## src/rtl/rect_obuf_pkg.sv

```systemverilog
// Shared widths, FIFO entry field offsets and the burst beat-count helper for rect_obuf.
package rect_obuf_pkg;

  localparam int PIX_W     = 8;
  localparam int WORD_W    = 64;
  localparam int LANES     = 8;
  localparam int LANE_W    = 3;
  localparam int LEN_W     = 7;
  localparam int CMD_LEN_W = 5;
  localparam int ADDR_W    = 32;
  localparam int MUL_W     = 25;

  // Data entry {data, strb, wr_last, frame_last}
  localparam int D_FLAST   = 0;
  localparam int D_WLAST   = 1;
  localparam int D_STRB_LO = 2;
  localparam int D_DATA_LO = D_STRB_LO + LANES;
  localparam int DENT_W    = D_DATA_LO + WORD_W;

  // Command entry {addr, len}
  localparam int C_LEN_LO  = 0;
  localparam int C_ADDR_LO = CMD_LEN_W;
  localparam int CENT_W    = C_ADDR_LO + ADDR_W;

  // Number of 64-bit beats touched by a burst starting at byte lane x0.
  function automatic logic [CMD_LEN_W-1:0] burst_beats(input logic [LANE_W-1:0] x0,
                                                       input logic [LEN_W-1:0]  len);
    logic [7:0] sum;
    sum = 8'(x0) + 8'(len) + 8'd7;
    return sum[7:3];
  endfunction

endpackage

```

## src/rtl/rect_obuf_fifo.sv

```systemverilog
// Synchronous show-ahead FIFO; head is presented combinationally, zero while empty.
module rect_obuf_fifo #(
  parameter int W    = 8,
  parameter int LOG2 = 2
) (
  input  logic         clk,
  input  logic         rst_n,
  input  logic         push,
  input  logic [W-1:0] wdata,
  input  logic         pop,
  output logic [W-1:0] rdata,
  output logic         empty,
  output logic         drop
);

  localparam int DEPTH = 1 << LOG2;

  logic [W-1:0]    mem [DEPTH];
  logic [LOG2-1:0] wr_ptr;
  logic [LOG2-1:0] rd_ptr;
  logic [LOG2:0]   count;
  logic            full;
  logic            do_push;
  logic            do_pop;

  assign empty   = (count == '0);
  assign full    = (count == (LOG2+1)'(DEPTH));
  assign do_pop  = pop & ~empty;
  // A pop in the same cycle frees the slot, so a push into a full FIFO still lands.
  assign do_push = push & (~full | do_pop);
  assign drop    = push & full & ~do_pop;
  assign rdata   = empty ? '0 : mem[rd_ptr];

  always_ff @(posedge clk or negedge rst_n) begin
    if (!rst_n) begin
      wr_ptr <= '0;
      rd_ptr <= '0;
      count  <= '0;
    end else begin
      if (do_push) wr_ptr <= wr_ptr + 1'b1;
      if (do_pop)  rd_ptr <= rd_ptr + 1'b1;
      count <= count + (LOG2+1)'(do_push) - (LOG2+1)'(do_pop);
    end
  end

  always_ff @(posedge clk) begin
    if (do_push) mem[wr_ptr] <= wdata;
  end

endmodule

```

## src/rtl/rect_obuf.sv

```systemverilog
// Output buffer: packs interpolated pixels into 64-bit lane-aligned words and issues DMA commands.
// Optional RECT_OBUF_STAT_EN adds pixel/command statistics counters.
module rect_obuf
  import rect_obuf_pkg::*;
#(
  parameter int DW_LOG2 = 5,
  parameter int CW_LOG2 = 3
) (
  input  logic                 clk,
  input  logic                 rst_n,
  input  logic                 vout,
  input  logic                 last_o,
  input  logic                 lr_o,
  input  logic [8:0]           ydst_o,
  input  logic [9:0]           xdst_o,
  input  logic [LEN_W-1:0]     len_o,
  input  logic [PIX_W-1:0]     intp,
  input  logic [ADDR_W-1:0]    base_l,
  input  logic [ADDR_W-1:0]    base_r,
  input  logic [15:0]          stride,
  input  logic                 ovf_clr,
  output logic                 cmd_valid,
  input  logic                 cmd_ready,
  output logic [ADDR_W-1:0]    cmd_addr,
  output logic [CMD_LEN_W-1:0] cmd_len,
  output logic                 wr_valid,
  input  logic                 wr_ready,
  output logic [WORD_W-1:0]    wr_data,
  output logic [LANES-1:0]     wr_strb,
  output logic                 wr_last,
  output logic                 done,
  output logic                 ovf
`ifdef RECT_OBUF_STAT_EN
  ,
  output logic [23:0]          stat_pix,
  output logic [15:0]          stat_burst
`endif
);

  logic [LEN_W-1:0]  cnt;
  logic [LANE_W-1:0] lane;
  logic              flast_hdr;
  logic [WORD_W-1:0] pack_data;
  logic [LANES-1:0]  pack_strb;

  logic              start;
  logic              beat;
  logic              burst_end;
  logic              word_end;
  logic [LANE_W-1:0] cur_lane;
  logic              cur_flast;
  logic [WORD_W-1:0] nxt_data;
  logic [LANES-1:0]  nxt_strb;

  logic              wvld_p1;
  logic [DENT_W-1:0] went_p1;
  logic              cvld_p1;
  logic [ADDR_W-1:0] base_p1;
  logic [MUL_W-1:0]  mul_p1;
  logic [9:0]        xoff_p1;
  logic [CMD_LEN_W-1:0] clen_p1;
  logic [CENT_W-1:0] cent_p1;

  logic [DENT_W-1:0] whead;
  logic [CENT_W-1:0] chead;
  logic              d_empty;
  logic              c_empty;
  logic              d_drop;
  logic              c_drop;

  // ---- stage p0: pixel beat into the pack registers
  always_comb begin
    start     = vout && (cnt == '0) && (len_o != '0);
    beat      = start || (vout && (cnt != '0));
    cur_lane  = start ? xdst_o[2:0] : lane;
    cur_flast = start ? last_o : flast_hdr;
    burst_end = beat && (start ? (len_o == 7'd1) : (cnt == 7'd1));
    word_end  = beat && ((cur_lane == 3'd7) || burst_end);
    nxt_data  = pack_data;
    nxt_strb  = pack_strb;
    if (beat) begin
      nxt_data[{cur_lane, 3'b000} +: PIX_W] = intp;
      nxt_strb[cur_lane]                    = 1'b1;
    end
  end

  always_ff @(posedge clk or negedge rst_n) begin
    if (!rst_n) begin
      cnt       <= '0;
      lane      <= '0;
      flast_hdr <= 1'b0;
      pack_data <= '0;
      pack_strb <= '0;
      wvld_p1   <= 1'b0;
      cvld_p1   <= 1'b0;
    end else begin
      wvld_p1 <= word_end;
      cvld_p1 <= start;
      if (beat) begin
        cnt  <= start ? (len_o - 7'd1) : (cnt - 7'd1);
        lane <= cur_lane + 3'd1;
      end
      if (start) flast_hdr <= last_o;
      // Completed words leave through went_p1; the pack registers restart empty.
      if (word_end) begin
        pack_data <= '0;
        pack_strb <= '0;
      end else if (beat) begin
        pack_data <= nxt_data;
        pack_strb <= nxt_strb;
      end
    end
  end

  always_ff @(posedge clk) begin
    if (word_end) went_p1 <= {nxt_data, nxt_strb, burst_end, cur_flast};
    if (start) begin
      base_p1 <= lr_o ? base_r : base_l;
      mul_p1  <= ydst_o * stride;
      xoff_p1 <= {xdst_o[9:3], 3'b000};
      clen_p1 <= burst_beats(xdst_o[2:0], len_o);
    end
  end

  // ---- stage p1: address sum and FIFO pushes
  assign cent_p1 = {base_p1 + ADDR_W'(mul_p1) + ADDR_W'(xoff_p1), clen_p1};

  rect_obuf_fifo #(.W(DENT_W), .LOG2(DW_LOG2)) u_dfifo (
    .clk   (clk),
    .rst_n (rst_n),
    .push  (wvld_p1),
    .wdata (went_p1),
    .pop   (wr_ready),
    .rdata (whead),
    .empty (d_empty),
    .drop  (d_drop)
  );

  rect_obuf_fifo #(.W(CENT_W), .LOG2(CW_LOG2)) u_cfifo (
    .clk   (clk),
    .rst_n (rst_n),
    .push  (cvld_p1),
    .wdata (cent_p1),
    .pop   (cmd_ready),
    .rdata (chead),
    .empty (c_empty),
    .drop  (c_drop)
  );

  assign cmd_valid = ~c_empty;
  assign cmd_addr  = chead[C_ADDR_LO +: ADDR_W];
  assign cmd_len   = chead[C_LEN_LO +: CMD_LEN_W];
  assign wr_valid  = ~d_empty;
  assign wr_data   = whead[D_DATA_LO +: WORD_W];
  assign wr_strb   = whead[D_STRB_LO +: LANES];
  assign wr_last   = whead[D_WLAST];

  // ---- stage p2: frame completion and overflow flags
  always_ff @(posedge clk or negedge rst_n) begin
    if (!rst_n) begin
      done <= 1'b0;
      ovf  <= 1'b0;
    end else begin
      done <= wr_valid & wr_ready & wr_last & whead[D_FLAST];
      if (d_drop | c_drop) ovf <= 1'b1;
      else if (ovf_clr)    ovf <= 1'b0;
    end
  end

`ifdef RECT_OBUF_STAT_EN
  always_ff @(posedge clk or negedge rst_n) begin
    if (!rst_n) begin
      stat_pix   <= '0;
      stat_burst <= '0;
    end else if (done) begin
      stat_pix   <= '0;
      stat_burst <= '0;
    end else begin
      if (beat)                  stat_pix   <= stat_pix + 24'd1;
      if (cmd_valid & cmd_ready) stat_burst <= stat_burst + 16'd1;
    end
  end
`endif

endmodule
```

## config.mk

```make
export PLATFORM = asap7
export DESIGN_NAME = rect_obuf
export DESIGN_NICKNAME = d
export VERILOG_FILES = /design/src/rtl/rect_obuf_pkg.sv /design/src/rtl/rect_obuf_fifo.sv /design/src/rtl/rect_obuf.sv
export SDC_FILE = /design/constraint.sdc
export NUM_CORES = 2
export LEC_CHECK = 0
export ABC_AREA = 1
export BUFFER_PORTS_ARGS = -buffer_cell BUFx4_ASAP7_75t_R
export CAP_MARGIN = 30
export CORE_ASPECT_RATIO = 2
export CORE_UTILIZATION = 63
export CORNER = TC
export DETAILED_ROUTE_END_ITERATION = 16
export GPL_TIMING_DRIVEN = 0
export PLACE_DENSITY = 0.93
export SLEW_MARGIN = 25
export SYNTH_ARGS = -nofsm -noshare
export SYNTH_HDL_FRONTEND = slang
export SYNTH_SLANG_ARGS = --single-unit
```

## constraint.sdc

```tcl
# times in ps, capacitances in fF
create_clock -name clk -period 940 [get_ports clk]
set_input_delay 94 -clock clk [delete_from_list [all_inputs] [get_ports clk]]
set_output_delay 94 -clock clk [all_outputs]
set_load 2 [all_outputs]
```

## asap7_excerpts/config.mk

```make
# Excerpt of asap7/config.mk
# The design's config.mk overrides what is set with ?=.
export DONT_USE_CELLS          = *x1p*_ASAP7* *xp*_ASAP7*
export DONT_USE_CELLS          += SDF* ICG*
export PLACE_DENSITY ?= 0.60
export MIN_ROUTING_LAYER       ?= M2
export MIN_CLK_ROUTING_LAYER   ?= M4
export MAX_ROUTING_LAYER       ?= M7
```

## asap7_excerpts/tech.lef

```lef
# Excerpt of asap7/lef/asap7_tech_1x_201209.lef
LAYER M2
  TYPE ROUTING ;
  DIRECTION HORIZONTAL ;
  WIDTH 0.018 ;
  PITCH 0.045 0.036 ;
END M2
LAYER M3
  TYPE ROUTING ;
  DIRECTION VERTICAL ;
  PITCH 0.036 ;
  WIDTH 0.018 ;
END M3
LAYER M4
  TYPE ROUTING ;
  DIRECTION HORIZONTAL ;
  PITCH 0.048 ;
  WIDTH 0.024 ;
END M4
LAYER M5
  TYPE ROUTING ;
  DIRECTION VERTICAL ;
  PITCH 0.048 ;
  WIDTH 0.024 ;
END M5
LAYER M6
  TYPE ROUTING ;
  DIRECTION HORIZONTAL ;
  PITCH 0.064 ;
  WIDTH 0.032 ;
END M6
LAYER M7
  TYPE ROUTING ;
  DIRECTION VERTICAL ;
  PITCH 0.064 ;
  WIDTH 0.032 ;
  TYPE ROUTING ;
  DIRECTION VERTICAL ;
END M7
# Excerpt of asap7/lef/asap7sc7p5t_28_R_1x_220121a.lef
SITE asap7sc7p5t
  CLASS CORE ;
  SIZE 0.054 BY 0.270 ;
END asap7sc7p5t
```

## asap7_excerpts/setRC.tcl

```tcl
# Excerpt of asap7/setRC.tcl
# kohm/um and fF/um, for estimates until the routed wires are extracted.
set_layer_rc -layer M2 -resistance 4.62311E-02 -capacitance 1.84542E-01
set_layer_rc -layer M3 -resistance 3.63251E-02 -capacitance 1.53955E-01
set_layer_rc -layer M4 -resistance 2.03083E-02 -capacitance 1.89434E-01
set_layer_rc -layer M5 -resistance 1.93005E-02 -capacitance 1.71593E-01
set_layer_rc -layer M6 -resistance 1.18619E-02 -capacitance 1.76146E-01
set_layer_rc -layer M7 -resistance 1.25311E-02 -capacitance 1.47030E-01
set_wire_rc -signal -resistance 3.23151E-02 -capacitance 1.73323E-01
set_wire_rc -clock -resistance 5.13971E-02 -capacitance 1.44549E-01
```

## asap7_excerpts/cells.lib

```liberty
/* Excerpt of the cell library that the flow read, with its values unchanged. It holds, for a
   selection of cell families, the type with the most total area after synthesis. Some cells of the
   worst setup path after layout are included. Some of that path's arcs have their delay table, with
   only the index points near the path's slews and loads. Of an arc's conditions, only those that
   set its delay on the path are kept. The other tables are samples, cut to their first index
   points. All files have the units and conditions of the first. Everything else is left out. */
/* asap7/lib/NLDM/asap7sc7p5t_AO_RVT_TT_nldm_211120.lib.gz */
library (asap7sc7p5t_AO_RVT_TT_nldm_211120) {
  delay_model : table_lookup;
  capacitive_load_unit (1,ff);
  leakage_power_unit : "1pW";
  time_unit : "1ps";
  voltage_unit : "1V";
  input_threshold_pct_fall : 50;
  input_threshold_pct_rise : 50;
  nom_temperature : 25;
  nom_voltage : 0.7;
  output_threshold_pct_fall : 50;
  output_threshold_pct_rise : 50;
  slew_lower_threshold_pct_fall : 10;
  slew_lower_threshold_pct_rise : 10;
  slew_upper_threshold_pct_fall : 90;
  slew_upper_threshold_pct_rise : 90;
  operating_conditions (PVT_0P7V_25C) {
    process : 1;
    temperature : 25;
    voltage : 0.7;
  }
  lu_table_template (delay_template_7x7_x1) {
    variable_1 : input_net_transition;
    variable_2 : total_output_net_capacitance;
  }
  cell (AO21x1_ASAP7_75t_R) {
    area : 0.08748;
    leakage_power () {
      value : 121.333;
    }
    pin (Y) {
      direction : output;
      function : "(A1 * A2) + (B)";
      max_capacitance : 46.08;
    }
    pin (A1) {
      direction : input;
      capacitance : 0.556025;
    }
    pin (A2) {
      direction : input;
      capacitance : 0.57002;
    }
    pin (B) {
      direction : input;
      capacitance : 0.570737;
    }
  }
  cell (AOI211x1_ASAP7_75t_R) {
    area : 0.17496;
    pin (Y) {
      direction : output;
      function : "(!A1 * !B * !C) + (!A2 * !B * !C)";
      max_capacitance : 46.08;
      timing () {
        related_pin : "C";
        timing_sense : negative_unate;
        timing_type : combinational;
        when : "(!A1 * A2 * !B)";
        cell_fall (delay_template_7x7_x1) {
          index_1 ("20, 40, 80");
          index_2 ("2.88, 5.76, 11.52");
          values ( \
            "20.1221, 29.5921, 48.3297", \
            "26.6093, 36.7288, 55.5723", \
            "35.7732, 49.245, 70.1007" \
          );
        }
      }
    }
    pin (A1) {
      direction : input;
      capacitance : 0.821352;
    }
    pin (A2) {
      direction : input;
      capacitance : 0.905058;
    }
    pin (B) {
      direction : input;
      capacitance : 0.880672;
    }
    pin (C) {
      direction : input;
      capacitance : 0.96419;
    }
  }
}
/* asap7/lib/NLDM/asap7sc7p5t_INVBUF_RVT_TT_nldm_220122.lib.gz */
library (asap7sc7p5t_INVBUF_RVT_TT_nldm_211120) {
  lu_table_template (delay_template_7x7_x1) {
    variable_1 : input_net_transition;
    variable_2 : total_output_net_capacitance;
  }
  cell (BUFx2_ASAP7_75t_R) {
    area : 0.0729;
    leakage_power () {
      value : 136.426;
    }
    pin (Y) {
      direction : output;
      function : "A";
      max_capacitance : 92.16;
      timing () {
        related_pin : "A";
        timing_sense : positive_unate;
        timing_type : combinational;
        cell_rise (delay_template_7x7_x1) {
          index_1 ("40, 80, 160, 320");
          index_2 ("11.52, 23.04, 46.08, 92.16");
          values ( \
            "48.6769, 71.4952, 117.088, 208.215", \
            "56.2311, 79.1033, 124.755, 215.846", \
            "66.3408, 89.2373, 135.164, 226.117", \
            "79.7046, 102.412, 148.057, 239.265" \
          );
        }
      }
    }
    pin (A) {
      direction : input;
      capacitance : 0.534279;
    }
  }
  cell (INVx1_ASAP7_75t_R) {
    area : 0.04374;
    pin (Y) {
      direction : output;
      function : "!A";
      max_capacitance : 46.08;
      timing () {
        related_pin : "A";
        timing_sense : negative_unate;
        timing_type : combinational;
        cell_rise (delay_template_7x7_x1) {
          index_1 ("10, 20, 40, 80");
          index_2 ("5.76, 11.52");
          values ( \
            "28.738, 51.4415", \
            "32.4575, 55.0418", \
            "39.9619, 62.513", \
            "54.3196, 77.9532" \
          );
        }
      }
    }
    pin (A) {
      direction : input;
      capacitance : 0.619928;
    }
  }
}
/* asap7/lib/NLDM/asap7sc7p5t_OA_RVT_TT_nldm_211120.lib.gz */
library (asap7sc7p5t_OA_RVT_TT_nldm_211120) {
  lu_table_template (delay_template_7x7_x1) {
    variable_1 : input_net_transition;
    variable_2 : total_output_net_capacitance;
  }
  cell (OA211x2_ASAP7_75t_R) {
    area : 0.11664;
    pin (Y) {
      direction : output;
      function : "(A1 * B * C) + (A2 * B * C)";
      max_capacitance : 92.16;
      timing () {
        related_pin : "A2";
        timing_sense : positive_unate;
        timing_type : combinational;
        cell_rise (delay_template_7x7_x1) {
          index_1 ("40, 80, 160");
          index_2 ("1.44, 2.88");
          values ( \
            "35.6082, 39.7212", \
            "43.3734, 47.622", \
            "53.8112, 58.2052" \
          );
        }
      }
    }
    pin (A1) {
      direction : input;
      capacitance : 0.488092;
    }
    pin (A2) {
      direction : input;
      capacitance : 0.516908;
    }
    pin (B) {
      direction : input;
      capacitance : 0.393812;
    }
    pin (C) {
      direction : input;
      capacitance : 0.404454;
    }
  }
  cell (OA21x2_ASAP7_75t_R) {
    area : 0.10206;
    leakage_power () {
      value : 177.822;
    }
    pin (Y) {
      direction : output;
      function : "(A1 * B) + (A2 * B)";
      max_capacitance : 92.16;
    }
    pin (A1) {
      direction : input;
      capacitance : 0.554684;
    }
    pin (A2) {
      direction : input;
      capacitance : 0.584891;
    }
    pin (B) {
      direction : input;
      capacitance : 0.572654;
    }
  }
}
/* asap7/lib/NLDM/asap7sc7p5t_SEQ_RVT_TT_nldm_220123.lib */
library (asap7sc7p5t_SEQ_RVT_TT_nldm_220123) {
  power_lut_template (passive_power_template_7x1) {
    variable_1 : input_transition_time;
  }
  cell (DFFHQNx1_ASAP7_75t_R) {
    area : 0.2916;
    leakage_power () {
      value : 229.737;
    }
    pin (QN) {
      direction : output;
      function : "IQN";
      max_capacitance : 46.08;
    }
    pin (CLK) {
      direction : input;
      capacitance : 0.474736;
      internal_power () {
        when : "(!D * !QN)";
        fall_power (passive_power_template_7x1) {
          index_1 ("5, 10");
          values ( \
            "0.573837, 0.570405" \
          );
        }
      }
    }
    pin (D) {
      direction : input;
      capacitance : 0.558822;
    }
    ff (IQN,IQNN) {
      clocked_on : "CLK";
      next_state : "!D";
    }
  }
}
/* asap7/lib/NLDM/asap7sc7p5t_SIMPLE_RVT_TT_nldm_211120.lib.gz */
library (asap7sc7p5t_SIMPLE_RVT_TT_nldm_211120) {
  lu_table_template (delay_template_7x7_x1) {
    variable_1 : input_net_transition;
    variable_2 : total_output_net_capacitance;
  }
  cell (NAND2x1_ASAP7_75t_R) {
    area : 0.08748;
    leakage_power () {
      value : 91.2355;
    }
    pin (Y) {
      direction : output;
      function : "(!A) + (!B)";
      max_capacitance : 46.08;
    }
    pin (A) {
      direction : input;
      capacitance : 0.990183;
    }
    pin (B) {
      direction : input;
      capacitance : 0.990331;
    }
  }
  cell (NOR2x1_ASAP7_75t_R) {
    area : 0.08748;
    pin (Y) {
      direction : output;
      function : "(!A * !B)";
      max_capacitance : 46.08;
      timing () {
        related_pin : "B";
        timing_sense : negative_unate;
        timing_type : combinational;
        cell_fall (delay_template_7x7_x1) {
          index_1 ("80, 160");
          index_2 ("2.88, 5.76");
          values ( \
            "35.1044, 48.7026", \
            "47.2917, 66.0905" \
          );
        }
      }
    }
    pin (A) {
      direction : input;
      capacitance : 1.00136;
    }
    pin (B) {
      direction : input;
      capacitance : 1.01718;
    }
  }
  cell (OR3x1_ASAP7_75t_R) {
    area : 0.08748;
    pin (Y) {
      direction : output;
      function : "(A) + (B) + (C)";
      max_capacitance : 46.08;
      timing () {
        related_pin : "B";
        timing_sense : positive_unate;
        timing_type : combinational;
        cell_rise (delay_template_7x7_x1) {
          index_1 ("10, 20, 40");
          index_2 ("1.44, 2.88");
          values ( \
            "18.6326, 24.4727", \
            "21.6863, 27.5411", \
            "25.8686, 31.7771" \
          );
        }
      }
    }
    pin (A) {
      direction : input;
      capacitance : 0.591509;
    }
    pin (B) {
      direction : input;
      capacitance : 0.553062;
    }
    pin (C) {
      direction : input;
      capacitance : 0.553348;
    }
  }
}
```

== Word level (Yosys, flattened, before mapping) ==
Memories as Yosys holds them, arrays and structs flattened.
Cells that the tools add are included.
Storage, ports and cells
  bits in registers: 256
  word-level logic and storage cells: 105
  memory bits (writable): 2664
  bits of input ports: 122
  memories kept: 2
  ROM bits: 0
  bits in latches: 0
  output and inout bits: 114
Operators by class
  divide/modulo/power cells: 0
  add/subtract/negate cells: 16
  muxes and demuxes: 22
  $mul: 1
  reduce and logical (&&, ||, !) cells: 15
  eq/ne operators: 5
  order comparisons: 2
  shift-type cells: 2
  bitwise logic cells: 20
Memory list
  u_dfifo.mem: depth 32, width 74, read ports 1, clocked after memory_dff 0, write ports 1, RTL line rect_obuf_fifo.sv:18  | logic [W-1:0] mem [DEPTH];
  u_cfifo.mem: depth 8, width 37, read ports 1, clocked after memory_dff 0, write ports 1, RTL line rect_obuf_fifo.sv:18
Operator list (number)
  2-to-1 mux 64 bit: 3
  2-to-1 mux 74 bit: 1
  bitwise mux 64 bit: 1
  variable shift 8 x 8 -> 64 bit (first input constant): 1
  variable part select 8 x 8 -> 64 bit: 1
  2-to-1 mux 37 bit: 1
  adder 32 x 10 -> 32 bit: 1
  adder 32 x 25 -> 32 bit: 1
  2-to-1 mux 32 bit: 1
  multiplier 9 x 16 -> 25 bit: 1
  2-to-1 mux 8 bit: 3
  == test 7 x 1 -> 1 bit (second input constant): 2
  nonzero test 7 bit: 2
  subtractor 7 x 1 -> 7 bit (second input constant): 2
  adder 5 x 1 -> 5 bit (second input constant): 2
  bitwise AND 1 bit: 10
  adder 3 x 1 -> 3 bit (second input constant): 3
  2-to-1 mux 1 bit: 9
  adder 3 x 7 -> 8 bit: 1
  adder 8 x 3 -> 8 bit (second input constant): 1
  negation 6 -> 8 bit: 1
  bitwise OR 8 bit: 1
  logical NOT 7 bit: 1
  2-to-1 mux 7 bit: 1
  18 further kinds: 32

== Longest topological paths before layout ==
  depth after elaboration: 12
  depth in mapped cells: 22
  depth with buffers taken out: 20

== Hierarchy ==
A second synthesis with hierarchy kept.
Unflattened totals
  cell total of the unflattened synthesis: 15996
  area total of the unflattened synthesis: 2078.685 µm²
By module, submodules not included
  rect_obuf_fifo at u_dfifo: times used 1, cells an instance 12336, sequential area each 696.574 µm², area an instance 1623.468 µm²
  rect_obuf: times used 1, cells an instance 1959, sequential area each 74.679 µm², area an instance 237.844 µm²
  rect_obuf_fifo at u_cfifo: times used 1, cells an instance 1701, sequential area each 90.104 µm², area an instance 217.373 µm²

== Worst setup path after synthesis ==
OpenSTA, ideal clock, no wires.
  kind: input to register
  start point: input port ydst_o[1]
  end point: register mul_p1[23]
  path buffers: 2
  path slack: 235.1 ps
  cell stages on the path: 20
  arrival: 683.9 ps
  library setup time: 20.9 ps
  required time: 919.1 ps
  path through: BUFx2 BUFx2 NAND2x1 FAx1 FAx1 INVx1 FAx1 INVx1 FAx1 XOR2x2 AND3x1 INVx1 OR3x1 OAI21x1 AOI21x1 OAI21x1 NAND2x1 OA21x2 XOR2x2 AOI21x1
Between the ends
  longest elaborated chain between the ends: 1
RTL lines
  from (decl): RTL line rect_obuf.sv:14  | input logic [8:0] ydst_o,
  multiplier 9 x 16 -> 25 bit: RTL line rect_obuf.sv:119  | mul_p1 <= ydst_o * stride;
  to (signal assigned): RTL line rect_obuf.sv:119
  to (decl): RTL line rect_obuf.sv:59  | logic [MUL_W-1:0] mul_p1;
No other way between the ends.
A chain may end at the register's enable or synchronous reset.

== Final worst setup path ==
  start point: register u_dfifo.rd_ptr[0]
  end point: output port wr_data[49]
Between the ends
  longest elaborated chain between the ends: 2
RTL lines
  from (decl): RTL line rect_obuf_fifo.sv:20  | logic [LOG2-1:0] rd_ptr;
  from (signal assigned): RTL line rect_obuf_fifo.sv:41  | if (do_pop) rd_ptr <= rd_ptr + 1'b1;
  memory (32 x 74 bit)
  2-to-1 mux 74 bit: RTL line rect_obuf_fifo.sv:32  | assign rdata = empty ? '0 : mem[rd_ptr];
  to (decl): RTL line rect_obuf.sv:28  | output logic [WORD_W-1:0] wr_data,
No other way between the ends.

== The excerpt's cells in the synthesized netlist ==
Instances and area
  DFFHQNx1: number 2807, area 818.521 µm²
  OA21x2: number 2837, area 289.544 µm²
  NAND2x1: number 2309, area 201.991 µm²
  AO21x1: number 1808, area 158.164 µm²
  BUFx2: number 1374, area 100.165 µm²
  NOR2x1: number 671, area 58.699 µm²
  OA211x2: number 328, area 38.258 µm²
  INVx1: number 705, area 30.837 µm²
  OR3x1: number 329, area 28.781 µm²
  AOI211x1: number 10, area 1.750 µm²
  other types (38): number 1830, area 265.283 µm²
  total: number 15008, area 1991.992 µm²

== Worst setup path after layout, arc by arc ==
Loads are pin plus wire capacitance. Wire resistance can move a delay away from a plain table lookup.
Start of the path
  kind: register to output
  launch clock arrival: 128.5 ps
Arcs
  DFFASRHQNx1: pins CLK to QN, transitions rise to fall, wire delay to the input 0.0 ps, slew at the input 18.6 ps, load capacitance 0.62 fF, cell delay 56.0 ps, arrival at the output 184.5 ps
  BUFx2: pins A to Y, transitions fall to fall, wire delay to the input 0.0 ps, slew at the input 19.8 ps, load capacitance 6.95 fF, cell delay 33.4 ps, arrival at the output 217.9 ps
  INVx1: pins A to Y, transitions fall to rise, wire delay to the input 1.1 ps, slew at the input 29.8 ps, load capacitance 9.28 fF, cell delay 48.7 ps, arrival at the output 267.7 ps
  NOR2x1: pins B to Y, transitions rise to fall, wire delay to the input 0.8 ps, slew at the input 89.5 ps, load capacitance 5.12 fF, cell delay 46.9 ps, arrival at the output 315.4 ps
  INVx1: pins A to Y, transitions fall to rise, wire delay to the input 0.5 ps, slew at the input 57.1 ps, load capacitance 8.66 fF, cell delay 56.7 ps, arrival at the output 372.6 ps
  BUFx2: pins A to Y, transitions rise to rise, wire delay to the input 2.1 ps, slew at the input 88.0 ps, load capacitance 17.50 fF, cell delay 66.7 ps, arrival at the output 441.4 ps
  BUFx2: pins A to Y, transitions rise to rise, wire delay to the input 2.6 ps, slew at the input 87.2 ps, load capacitance 29.37 fF, cell delay 79.5 ps, arrival at the output 523.5 ps
  BUFx2: pins A to Y, transitions rise to rise, wire delay to the input 23.0 ps, slew at the input 162.5 ps, load capacitance 29.76 fF, cell delay 97.9 ps, arrival at the output 644.4 ps
  OA211x2: pins A2 to Y, transitions rise to rise, wire delay to the input 13.1 ps, slew at the input 150.8 ps, load capacitance 0.67 fF, cell delay 50.3 ps, arrival at the output 707.8 ps
  OR3x1: pins B to Y, transitions rise to rise, wire delay to the input 0.1 ps, slew at the input 14.9 ps, load capacitance 1.95 fF, cell delay 22.1 ps, arrival at the output 730.0 ps
  AND3x1: pins A to Y, transitions rise to rise, wire delay to the input 0.4 ps, slew at the input 22.4 ps, load capacitance 6.10 fF, cell delay 49.0 ps, arrival at the output 779.4 ps
  AOI211x1: pins C to Y, transitions rise to fall, wire delay to the input 2.5 ps, slew at the input 63.0 ps, load capacitance 3.59 fF, cell delay 34.4 ps, arrival at the output 816.3 ps
  BUFx4: pins A to Y, transitions fall to fall, wire delay to the input 1.1 ps, slew at the input 80.7 ps, load capacitance 2.16 fF, cell delay 50.1 ps, arrival at the output 867.5 ps
At the end point
  arrival: 867.6 ps
  required time: 846.0 ps
  path slack: -21.6 ps

==> results.toml <==
[job]
maxCapViolCount = 0

[sta]
fin_tns_setup_ps = -59.21
setup_ws_ps = -21.63
finalSetupViolCount = 5
timing.hold.ws_ps = 22.70
slew_viol_final = 0
tightest_slew_ps = 211.0
skew_ps = 20.68
slew_headroom = 0.3408
period_minus_slack_ps = 961.6
timing.final.crit_share = 1.023
final_hold_viol_count = 0
fmax_mhz = 1040
rsz0062_at_grt = "false"

[placement]
portBuffers = 206
gp_congestion = 0.8523
dp_hpwl_um = 60770

[route]
drt_iter0_drc = 6745
post-route-drc-count = 0
dr.pass1.iters = 8
wl_m4_um = 20730
totalWireLength_um = 86580
ant_nets = 0
vias = 172006
drt-m2-wl_um = 16360
routedWlPerCell_um = 5.268
wl_m3_um = 32750
viasPerCell = 10.47

[grt]
grt_pass1_vias = 137136
grt_pass1_wl_um = 110300
grt_overflow = 0
grt_max_degree = 52
grt_usage = 0.2891

[clock_network]
tritoncts = "built"
cts_resized = 0
clock_path_buffers = 4
cts.root.buffer_cell = "BUFx16f"
cts_max_level = 4
cts_buffers = 141
clkTransAtPathRegs_ps = 21
cts_sinks = 2920
clock_latency_ps = 143

[synth]
avgSynthCellArea_um2 = 0.1327
synth_top_area_share = 0.4109
synth_commonest_cells = "OA21x2, DFFHQNx1, NAND2x1"
syn-cell-area_um2 = 1992
synthArstFlopShare = 0.03870
ys_top_cells_by_area = "DFFHQNx1, OA21x2, NAND2x1"
yosysSeqAreaShare = 0.4324
ys.flop_type = "DFFHQNx1"
synth_seq_cells = 2920
syn_inst = 15008
yosysUniqueCellTypes = 48
yosysMostFrequentCell = "OA21x2"
yosysWarnings = 1
synth_top_cell_by_area = "DFFHQNx1"

[die]
die_w_um = 41.76
die_h_um = 81.52
ios = 236
rows = 294
core_area_um2 = 3151
die-area_um2 = 3404
initial_utilization = 0.6323

[power]
vdd_drop_max_uv = 6407
power_mw = 19.52
power-per-cell-area_nw_per_um2 = 9183
power_leakage_nw = 2032

[cells_and_area]
nNetsFinal = 15828
syn_to_final_growth_pct = 6.729
layout-drive-gt1-share = 0.3679
num_antenna_cells = 0

[setup_path]
setup.worst_path.end_class = "output port"
crit_arrival_ps = 868
critPathLaunchType = "flop"
critPathMaxFanout = 10
regToRegSetupSlack_ps = 326
crit_type = "reg2out"
required_ps = 846

[hold_path]
holdCritPathClass = "in2reg"

[status]
violations = "negative setup slack"
status = "finished, violations left"
-- sequential cells by signal, summed over array words and instances (netlist names), 6 cells and up --
register,flops
u_dfifo.count,6
u_dfifo.mem,2368
went_p1,74
xoff_p1,7
mul_p1,25
pack_data,64
u_cfifo.mem,296
base_p1,32
pack_strb,8
cnt,7
-- power by group --
part | switching [mW] | internal (mW) | leakage (nW)
Clock | 1.36 | 1.74 | 121
Combinational | 6.81 | 4.05 | 1290
Sequential | 0.543 | 5.02 | 622
-- layout by cell type (no fill, tap or decap), drive strengths merged, types with 26 or more instances in the layout --
cell | Yosys | routed
OA21 | 2837 | 2837
DFFHQN | 2807 | 2807
NAND2 | 2311 | 2311
BUF | 1408 | 1949
AO21 | 1855 | 1855
INV | 715 | 751
NOR2 | 734 | 734
AOI21 | 383 | 383
AND2 | 333 | 333
OR3 | 329 | 329
OA211 | 328 | 328
AO221 | 161 | 161
AOI221 | 141 | 141
AND3 | 128 | 128
XOR2 | 124 | 124
DFFASRHQN | 113 | 113
TIEHI | 1 | 113
FA | 107 | 107
OAI21 | 85 | 85
XNOR2 | 29 | 29
AO32 | 26 | 26
-- worst paths after layout --
| path | start | to | cells after the start |
|---|---|---|---|
| min in group asynchronous | rst_n | pack_data[50] | 5 |
| worst min register to register | clen_p1[2] | clen_p1[2] | 1 |
| worst min-delay path | len_o[1] | cnt[1] | 4 |
| worst max-delay path | u_dfifo.rd_ptr[0] | wr_data[49] | 12 |
| worst max register to register | u_dfifo.rd_ptr[0] | done | 10 |
| max in group asynchronous | rst_n | u_dfifo.wr_ptr[0] | 6 |
-- cell type report --
type                       count  area (um2)
clock inverter                38       3.980
inverter                     715       31.49
sequential                  2920       861.4
buffer                      1408       104.9
clock buffer                 205       72.45
tie                          113       4.943
fill                       13645        1025
multi-input combinational   9964       994.2
timing repair buffer         336       31.24
tap                          736       21.46
-- critical path, stage by stage, from the launching register on --
cell,delay (ps)
DFFASRHQNx1,56
BUFx2,33
INVx1,49
NOR2x1,47
INVx1,57
BUFx2,67
BUFx2,80
BUFx2,98
OA211x2,50
OR3x1,22
AND3x1,49
AOI211x1,34
BUFx4,50
-- kinds of logic after synthesis --
group	count (synthesis)	synth area share
compound gates	5841	0.3035
xor+xnor	153	0.01232
simple gates	3862	0.1723
other cells	1	0.00002196
fa+ha+maj	108	0.01103
buf+inv	2123	0.06846
flops	2920	0.4324
-- layer usage --
layer	vias to the layer above	share of wire	GRT usage
M1	51195	-	-
M2	85331	0.19	0.4638
M3	25043	0.38	0.4753
M4	8178	0.24	0.2416
M5	1986	0.16	0.2597
M6	273	0.027	0.01965
M7	-	0.011	0.02002
-- stage by stage --
stage          setup WS, ps    util  instance area (um2)  std cells
6_report             -21.63  0.6748                 2126      16435
5_1_grt               34.61  0.6748                 2126      16435
3_5_place_dp          167.1  0.6476                 2040      16064
4_1_cts               40.10  0.6748                 2126      16435
3_3_place_gp          179.0  0.6473                 2039      16062
2_1_floorplan         235.1       -                 1997      15120
-- repair_timing --
action | in CTS | in global routing
hold buffers | 128 | 0
hold endpoints to repair | 108 | 0
setup buffers | 0 | 0
(Power assumes the default switching activity.)
